===== config.mk =====
export PLATFORM = asap7
export DESIGN_NAME = read_bram_flat
export DESIGN_NICKNAME = d
export VERILOG_FILES = /design/src/rtl/read_bram_if.sv /design/src/rtl/read_bram.sv /design/src/flat_wrapper.sv
export SDC_FILE = /design/constraint.sdc
export NUM_CORES = 1
export LEC_CHECK = 0
export BUFFER_PORTS_ARGS = -buffer_cell BUFx2_ASAP7_75t_R
export CAP_MARGIN = 20
export CORE_MARGIN = 1
export CORE_UTILIZATION = 35
export CORNER = WC
export CTS_BUF_LIST = BUFx2_ASAP7_75t_R BUFx4_ASAP7_75t_R BUFx8_ASAP7_75t_R
export DETAILED_ROUTE_END_ITERATION = 8
export PLACE_DENSITY = 0.52
export REMOVE_ABC_BUFFERS = 1
export SLEW_MARGIN = 20
export SYNTH_ARGS = -nofsm -noshare
export SYNTH_HDL_FRONTEND = slang
export SYNTH_SLANG_ARGS = --single-unit

===== constraint.sdc =====
# times in ps, capacitances in fF
create_clock -name clk -period 1460 [get_ports clk]
set_input_delay 146 -clock clk [delete_from_list [all_inputs] [get_ports clk]]
set_output_delay 146 -clock clk [all_outputs]
set_load 5 [all_outputs]

===== src/rtl/read_bram_if.sv =====
// read_bram_if: bundles the configuration inputs, the block-RAM read port
// and the downstream stream port of read_bram.
// master = the read_bram side, slave = the memory/consumer side.
interface read_bram_if #(
   parameter int DATA_WIDTH             = 8,
   parameter int LOG_MAX_ITERS          = 16,
   parameter int LOG_MAX_READS_PER_ITER = 16,
   parameter int LOG_MAX_ADDRESS        = 16
);
   logic                              configure;
   logic [LOG_MAX_ITERS-1:0]          num_iters;
   logic [LOG_MAX_READS_PER_ITER-1:0] num_reads_per_iter;
   logic [LOG_MAX_ADDRESS-1:0]        base_address;
   logic [LOG_MAX_ADDRESS-1:0]        address_out;
   logic                              read_out;
   logic [DATA_WIDTH-1:0]             data_in;
   logic [DATA_WIDTH-1:0]             data_out;
   logic                              valid_out;
   logic                              avail_in;
   logic                              done_out;

   modport master (
      input  configure, num_iters, num_reads_per_iter, base_address,
      input  data_in, avail_in,
      output address_out, read_out, data_out, valid_out, done_out
   );

   modport slave (
      output configure, num_iters, num_reads_per_iter, base_address,
      output data_in, avail_in,
      input  address_out, read_out, data_out, valid_out, done_out
   );
endinterface


===== src/rtl/read_bram.sv =====
// read_bram: streams an address window out of a block RAM once per
// iteration into a 4-entry FIFO and hands words to the downstream stage
// whenever it signals avail_in.
// Optional feature macro: READ_BRAM_DEBUG_EN (cycle counter + read/output trace).
module read_bram #(
   parameter int DATA_WIDTH             = 8,
   parameter int LOG_MAX_ITERS          = 16,
   parameter int LOG_MAX_READS_PER_ITER = 16,
   parameter int LOG_MAX_ADDRESS        = 16
) (
   input logic        clk,
   input logic        rst,
   read_bram_if.master bus
);
   typedef enum logic [1:0] {IDLE, READ, DRAIN} state_t;

   localparam logic [LOG_MAX_ITERS-1:0]          ITER_ONE = 1;
   localparam logic [LOG_MAX_READS_PER_ITER-1:0] RD_ONE   = 1;
   localparam logic [LOG_MAX_ADDRESS-1:0]        ADDR_ONE = 1;

   state_t                            state, state_next;
   logic [LOG_MAX_ITERS-1:0]          iter_cnt;
   logic [LOG_MAX_READS_PER_ITER-1:0] rd_cnt;
   logic [LOG_MAX_READS_PER_ITER-1:0] reads_q;
   logic [LOG_MAX_ADDRESS-1:0]        addr;
   logic [LOG_MAX_ADDRESS-1:0]        base_q;

   logic [DATA_WIDTH-1:0] buf_mem [4];
   logic [1:0]            wr_ptr, rd_ptr;
   logic [2:0]            occ;
   logic                  inflight;

   logic counts_ok, issue, last_issue, push, pop, done;

   // A job only starts when both counts are non-zero.
   assign counts_ok  = (bus.num_iters != '0) && (bus.num_reads_per_iter != '0);
   // Slots already claimed = buffered words plus the word coming back next edge.
   assign issue      = (state == READ) && ((occ + {2'b00, inflight}) < 3'd4);
   assign last_issue = issue && (rd_cnt == RD_ONE) && (iter_cnt == ITER_ONE);
   assign push       = inflight;
   assign pop        = (occ != 3'd0) && bus.avail_in;
   // A configure in the same cycle aborts the job, so it gets no done pulse.
   assign done       = (state == DRAIN) && (occ == 3'd0) && !inflight && !bus.configure;

   // State register.
   always_ff @(posedge clk) begin
      if (rst) state <= IDLE;
      else     state <= state_next;
   end

   // Next-state logic; configure overrides everything, including an abort.
   always_comb begin
      state_next = state;
      if (bus.configure) begin
         state_next = counts_ok ? READ : IDLE;
      end else begin
         case (state)
            READ:    if (last_issue) state_next = DRAIN;
            DRAIN:   if (done)       state_next = IDLE;
            default: state_next = state;
         endcase
      end
   end

   // Outputs: memory request, FIFO head and completion pulse.
   always_comb begin
      bus.read_out    = issue;
      bus.address_out = addr;
      bus.valid_out   = pop;
      bus.data_out    = (occ != 3'd0) ? buf_mem[rd_ptr] : '0;
      bus.done_out    = done;
   end

   // Iteration/read counters and address generator; reload the window on
   // the last read of every iteration except the final one.
   always_ff @(posedge clk) begin
      if (rst) begin
         iter_cnt <= '0;
         rd_cnt   <= '0;
         reads_q  <= '0;
         addr     <= '0;
         base_q   <= '0;
      end else if (bus.configure) begin
         iter_cnt <= bus.num_iters;
         rd_cnt   <= bus.num_reads_per_iter;
         reads_q  <= bus.num_reads_per_iter;
         addr     <= bus.base_address;
         base_q   <= bus.base_address;
      end else if (issue) begin
         if ((rd_cnt == RD_ONE) && (iter_cnt != ITER_ONE)) begin
            iter_cnt <= iter_cnt - ITER_ONE;
            rd_cnt   <= reads_q;
            addr     <= base_q;
         end else begin
            rd_cnt <= rd_cnt - RD_ONE;
            addr   <= addr + ADDR_ONE;
         end
      end
   end

   // FIFO control; configure flushes it and drops the in-flight word.
   always_ff @(posedge clk) begin
      if (rst || bus.configure) begin
         inflight <= 1'b0;
         wr_ptr   <= '0;
         rd_ptr   <= '0;
         occ      <= '0;
      end else begin
         inflight <= issue;
         if (push) wr_ptr <= wr_ptr + 2'd1;
         if (pop)  rd_ptr <= rd_ptr + 2'd1;
         case ({push, pop})
            2'b10:   occ <= occ + 3'd1;
            2'b01:   occ <= occ - 3'd1;
            default: occ <= occ;
         endcase
      end
   end

   // FIFO storage; returning memory data lands the cycle after read_out.
   always_ff @(posedge clk) begin
      if (push) buf_mem[wr_ptr] <= bus.data_in;
   end

`ifdef READ_BRAM_DEBUG_EN
   logic [15:0] dbg_cycle;

   // Free-running cycle counter with a trace of reads and delivered words.
   always_ff @(posedge clk) begin
      if (rst) begin
         dbg_cycle <= '0;
      end else begin
         dbg_cycle <= dbg_cycle + 16'd1;
         if (issue) $display("READ: cycle %0d, addr %0h", dbg_cycle, addr);
         if (pop)   $display("READ: cycle %0d, data_out %0h", dbg_cycle, buf_mem[rd_ptr]);
      end
   end
`endif
endmodule


===== src/flat_wrapper.sv =====
// flat-port wrapper written by rule: the top's interface ports become plain ports
module read_bram_flat 
#(
   parameter int DATA_WIDTH             = 8,
   parameter int LOG_MAX_ITERS          = 16,
   parameter int LOG_MAX_READS_PER_ITER = 16,
   parameter int LOG_MAX_ADDRESS        = 16
)
  (clk, rst, bus_configure, bus_num_iters, bus_num_reads_per_iter, bus_base_address, bus_data_in, bus_avail_in, bus_address_out, bus_read_out, bus_data_out, bus_valid_out, bus_done_out);
  read_bram_if #(.DATA_WIDTH(DATA_WIDTH), .LOG_MAX_ITERS(LOG_MAX_ITERS), .LOG_MAX_READS_PER_ITER(LOG_MAX_READS_PER_ITER), .LOG_MAX_ADDRESS(LOG_MAX_ADDRESS)) bus_i ();
  input logic clk;
  input logic rst;
  input wire logic [$bits(bus_i.configure)-1:0] bus_configure;
  input wire logic [$bits(bus_i.num_iters)-1:0] bus_num_iters;
  input wire logic [$bits(bus_i.num_reads_per_iter)-1:0] bus_num_reads_per_iter;
  input wire logic [$bits(bus_i.base_address)-1:0] bus_base_address;
  input wire logic [$bits(bus_i.data_in)-1:0] bus_data_in;
  input wire logic [$bits(bus_i.avail_in)-1:0] bus_avail_in;
  output wire logic [$bits(bus_i.address_out)-1:0] bus_address_out;
  output wire logic [$bits(bus_i.read_out)-1:0] bus_read_out;
  output wire logic [$bits(bus_i.data_out)-1:0] bus_data_out;
  output wire logic [$bits(bus_i.valid_out)-1:0] bus_valid_out;
  output wire logic [$bits(bus_i.done_out)-1:0] bus_done_out;
  assign bus_i.configure = bus_configure;
  assign bus_i.num_iters = bus_num_iters;
  assign bus_i.num_reads_per_iter = bus_num_reads_per_iter;
  assign bus_i.base_address = bus_base_address;
  assign bus_i.data_in = bus_data_in;
  assign bus_i.avail_in = bus_avail_in;
  assign bus_address_out = bus_i.address_out;
  assign bus_read_out = bus_i.read_out;
  assign bus_data_out = bus_i.data_out;
  assign bus_valid_out = bus_i.valid_out;
  assign bus_done_out = bus_i.done_out;
  read_bram #(.DATA_WIDTH(DATA_WIDTH), .LOG_MAX_ITERS(LOG_MAX_ITERS), .LOG_MAX_READS_PER_ITER(LOG_MAX_READS_PER_ITER), .LOG_MAX_ADDRESS(LOG_MAX_ADDRESS)) u_core (.clk(clk), .rst(rst), .bus(bus_i));
endmodule

==> run metrics, run 1 <==
status finished clean; Mapped Cells roughly 800; crit path launch type flop; IO Port Bufs 86; VDD IR max 501.0 µV; Seq/Total Area, Yosys 35.65%; detailed-route wire length 2.172 mm; Crit Path Max Fanout 33; DR iter-0 viols 158; minimum clock period between 600 and 700 ps; Synth Cell Area between 100 and 150 µm²; final hold violation count 0; CTS tree built; Setup Skew 7.826 ps; core area between 200 and 300 µm²; vias in the first global route ~6,600; CP endpoint bus_read_out; area grow syn2layout 10.24%; FF+latch count, synth 124; Via density 7.216; Reg2Reg Depth 7; max_slew headroom a little over a fifth; Slew @ Worst Pin about 250 ps; clk buf depth 2; # IOs 87; critical path arrival 542 ps; WP data required 1314 ps; nature of the critical path endpoint output port; global-route wire length before repair 3.355 mm; die area 361.8 µm²; leakage approximately 1300 nW; Cell Rows just over 60; CTS Sinks between 100 and 150; clock latency on the worst-skew pair 115 ps; M4 routed WL 117 µm; Avg WL per Cell roughly 2.2 µm; HP Class in -> reg; wire length on M3 ~980 µm; Post-CTS Setup Inserts 0; Clock transition at path regs 27 ps; CTS Buf Count 17; Multi-input gate area 56.96 µm²; GRT Resource Usage Total 7.280%; Nets approximately 900; RSZ-0062 raised after global routing false; post-detailed-route count of antenna-violating nets 0; Vias 7,064; final critical-path share of the clock period between 40 and 50%; Mean Syn Cell Area approximately 0.13 µm²; pwr dens between 1500 and 2000 nW/µm²; r2r endpoint u_core.bus.address_out[11]$_SDFFE_PP0P_; largest net degree at the start of global routing 64; Ant. Diodes 0; overall die height 19.02 µm; length of the first detailed-routing pass in iterations 4; Worst Setup SP u_core.inflight$_SDFF_PP0_; CP Class reg -> out; HPWL Detailed roughly 1.5 mm; DRC violations left 0; die width 19.02 µm; share of cells above drive strength 1 between 30% and 40%; r2r setup slk 874 ps; Design Power a little over 0.2 mW; Sum Neg Setup Slack 0 ps; Reg area 36.17 µm²; Slew Limit Fails 0; GP Congestion 0.5356; Max Clk Rate roughly 1500 MHz; Synth cell types 40; post-CTS sizing 0; Final Setup Violations 0; DRT M2 WL ~1000 µm; FILL cells approximately 1,400; hold_buf cts 0; Critical R2R Launch u_core.inflight$_SDFF_PP0_; clk root buf BUFx4; grt total ovfl 0; Synthesis Warnings 1; # Max-Cap Violations 0; H-tree lvl count 4; Initial Util 35.73%
==> layout by cell type (no fill, tap or decap), drive strengths merged, types with 30 or more instances in the layout <==
cell / n
AO21: 72
BUF: 106
DFFHQN: 124
INV: 74
NAND2: 64
NOR2: 54
OA21: 70
OA211: 30
OAI21: 34
OR3: 35
==> per-layer routing <==
layer	vias to the layer above	global-route usage, %
M1	2866	-
M2	3849	17.61
M3	276	13.77
M4	71	2.038
M5	2	2.210
M6	0	0
M7	-	0
==> power by group <==
part	switching, mW	internal, mW	total (mW)
clock	0.0383	0.0356	0.0739
combinational	0.0192	0.0205	0.0407
sequential	0.00516	0.0861	0.0916
total	0.0627	0.142	0.206
==> logic make-up (layout without fill, tap and decap cells) <==
kind of cell              count (synthesis)  after routing  share of synthesized area, %
AOI/OAI and AO/OA                       254            254                         27.44
xor gates and xnor gates                 30             30                         4.758
buffers and inverters                   129            185                         8.180
DFF                                     124            124                         35.65
and+or+nand+nor                         262            262                         23.96
==> cell usage after synthesis, drive strengths merged <==
cell type    n  area share, %
AOI211       8            1.4
OR5          4           0.46
NOR2        54            4.7
AND2        22            1.9
XNOR2       18            2.9
AO22         1           0.13
OA33         2           0.29
AO32         7           0.81
AOI221       4           0.81
OAI21       34            3.9
OR4         20            2.0
INV         64            2.8
AO221        3           0.43
OA31         2           0.43
DFFHQN     124             36
XOR2        12            1.9
OR2          7           0.60
NOR3         3           0.47
AND5         7           0.81
AND4        15            1.5
AO31         1           0.23
OA211       30            3.5
OAI22        1           0.14
AND3        29            2.5
AO21        72            6.2
OR3         35            3.0
BUF         65            5.3
NAND3        2           0.32
OA21        70            7.0
NAND2       64            5.7
AOI21       19            2.2
==> registers in the layout, summed over array words and instances (netlist names), 2 cells and up, named ones only <==
signal / cells
u_core.occ: 3
u_core.wr_ptr: 2
u_core.iter_cnt: 16
u_core.buf_mem: 32
u_core.state: 2
u_core.bus.address_out: 16
u_core.base_q: 16
u_core.reads_q: 16
u_core.rd_ptr: 2
u_core.rd_cnt: 16
==> critical path: stages, from the launching register on <==
cell and delay (ps):
DFFHQNx1 127, OR3x1 64, XOR2x2 55, OR2x2 58
INVx5 57, BUFx2 62
==> metrics by stage <==
step / hold slack, ps / instances / utilization [%] / worst slack (ps) / instance area [µm²]
finish: 65.40 / 979 / 39.39 / 772.5 / 111.8
floorplan: 72.91 / 734 / - / 890.6 / 95.99
global route: 58.39 / 979 / 39.39 / 749.6 / 111.8
detailed placement: 75.97 / 947 / 37.43 / 784.0 / 106.2
global placement: 76.14 / 947 / 37.43 / 781.9 / 106.2
CTS: 61.93 / 979 / 39.39 / 767.3 / 111.8
==> worst min-delay path by stage <==
stage,from,end,cells past startpoint
2_1_floorplan,u_core.base_q[0]$_SDFFE_PP0P_,u_core.base_q[0]$_SDFFE_PP0P_,1
6_report,bus_base_address[14],u_core.base_q[14]$_SDFFE_PP0P_,3
5_1_grt,bus_base_address[14],u_core.base_q[14]$_SDFFE_PP0P_,3
4_1_cts,bus_base_address[14],u_core.base_q[14]$_SDFFE_PP0P_,3
3_3_place_gp,u_core.base_q[9]$_SDFFE_PP0P_,u_core.base_q[9]$_SDFFE_PP0P_,1
3_5_place_dp,u_core.base_q[0]$_SDFFE_PP0P_,u_core.base_q[0]$_SDFFE_PP0P_,1
==> cell type report <==
cell class,count,share of cell area [%]
Sequential cell,124,32.36
Timing Repair Buffer,89,5.895
Clock inverter,15,2.374
Clock buffer,17,2.595
Tap cell,124,3.234
Inverter,64,2.595
Multi-Input combinational cell,546,50.95
(Power assumes the default switching activity.)
==> run 2: changes to the inputs <==
Clock period 1460 ps to 680 ps, I/O delays scaled along.
==> run metrics, run 2 (synthesized netlist as in run 1, its figures left out) <==
CP Class reg -> out; Sum Neg Setup Slack 0 ps; RSZ-0062 raised after global routing false; global-route wire length before repair 3.453 mm; DRT M2 WL 987 µm; CTS Sinks 124; max reg flops 32; status finished clean; Reg2Reg Depth 7; VDD IR max ~1300 µV; IO Port Bufs 86; # IOs 87; post-CTS sizing 0; Ant. Diodes 0; Buf/Inv on CP 2; crit path launch type flop; max_slew headroom between 20% and 30%; GRT Resource Usage Total 7.464%; # Max-Cap Violations 0; HPWL Detailed 1.483 mm; die width 19.02 µm; WP data required 612 ps; r2r setup slk 119 ps; critical-path cell with the highest stage delay DFFHQNx1; critical path arrival roughly 520 ps; final hold violation count 0; core area 283.8 µm²; critical path cell sequence OR3x1, XOR2x2, OR2x2, INVx5, BUFx2; CTS Buf Count 17; clock latency on the worst-skew pair ~120 ps; Vias 7,213; GP Congestion 0.5363; final setup margin 95.56 ps; post-detailed-route count of antenna-violating nets 0; Final Setup Violations 0; Crit path max-delay family buffers and inverters; leakage between 1000 and 1500 nW; Hold Startpoint rst; Via density 7.206; Avg WL per Cell around 2.2 µm; Setup Skew 7.909 ps; Nets around 920; commonest non-fill, non-tap cell in the layout DFFHQNx1; Slew @ Worst Pin 233.0 ps; nature of the critical path endpoint output port; Design Power 0.4349 mW; length of the first detailed-routing pass in iterations 4; Max Clk Rate 1711 MHz; wire length on M3 982 µm; share of cells above drive strength 1 35.92%; Clock transition at path regs 26 ps; Initial Util 35.73%; pwr dens about 3900 nW/µm²; Worst Setup SP u_core.occ[0]$_SDFFE_PP0P_; HP Class in -> reg; placed inst area 106.5 µm²; Crit Path Max Fanout 33; DR iter-0 viols around 140; top routing layer in use M5; most frequent cells in the layout 123 x DFFHQNx1, 107 x BUFx2, 72 x AO21x1; CTS tree built; Final Util 39.52%; clk buf depth 2; Biggest register u_core.buf_mem; die area 361.8 µm²; hold endpoint u_core.base_q[4]$_SDFFE_PP0P_; final critical-path share of the clock period 85.95%; minimum clock period slightly below 600 ps; WHS Path Cells 2; design area 112.2 µm²; area grow syn2layout 10.61%; M4 routed WL 120 µm; Cell Rows 62; detailed-route wire length around 2.2 mm; H-tree lvl count 4; DRC violations left 0; clk root buf BUFx4; r2r endpoint u_core.rd_cnt[5]$_SDFFE_PP0P_; Critical R2R Launch u_core.occ[0]$_SDFFE_PP0P_; grt total ovfl 0; Slew Limit Fails 0; max incr delay on CP 115 ps; overall die height 19.02 µm; vias in the first global route slightly below 7,000; largest net degree at the start of global routing 63; Place WS 127.4 ps
## run 2: how the worst max path moves through the flow
| stage | slack, ps | end | depth (start not counted) |
|---|---|---|---|
| after floorplan | 153 | u_core.iter_cnt[4]$_SDFFE_PP0P_ | 7 |
| after global placement | 136 | u_core.rd_cnt[2]$_SDFFE_PP0P_ | 7 |
| after detailed placement | 127 | u_core.rd_cnt[4]$_SDFFE_PP0P_ | 7 |
| after CTS | 91 | bus_read_out | 5 |
| after global routing | 73 | bus_read_out | 5 |
| final | 96 | bus_read_out | 5 |
## run 2: timing repair
| action | CTS | global route |
|---|---|---|
| hold buffers | 18 | 1 |
| setup buffers | 0 | 0 |
| hold endpoints to repair | 45 | 1 |
## run 2: metrics by stage
| stage | hold WS, ps | cells |
|---|---|---|
| after floorplan | 59.32 | 734 |
| after global placement | 75.83 | 950 |
| after detailed placement | 76.65 | 950 |
| after CTS | 4.176 | 1000 |
| after global routing | 0.9631 | 1001 |
| final | 7.555 | 1001 |
## run 2: layout make-up
cell class | count | area [µm²]
repair buffers | 111 | 8.238
clock inverters | 13 | 1.137
well taps | 124 | 3.616
flip-flops and latches | 124 | 36.17
inverters | 64 | 2.901
clock buffers | 19 | 3.149
fillers | 1489 | 171.7
multi-input cells | 546 | 56.96
## run 2: routing by layer
layer | GRT usage (%) | vias to the layer above
M5 | 2.559 | 0
M1 | - | 2911
M7 | 0 | -
M4 | 1.920 | 77
M2 | 18.26 | 3925
M6 | 0 | 0
M3 | 13.86 | 300
## run 2: where the power goes
part / switching, mW / internal, mW / total (mW)
Sequential: 0.0110 / 0.185 / 0.196
Combinational: 0.0420 / 0.0452 / 0.0881
Clock: 0.0734 / 0.0769 / 0.150
## run 2: worst reg2reg max path, stage by stage, from the launching register on
cell	delay, ps
DFFHQNx1	115
OR3x1	60
XOR2x2	54
OR2x2	56
INVx5	54
NAND2x2	106
BUFx2	88
OAI21x1	20
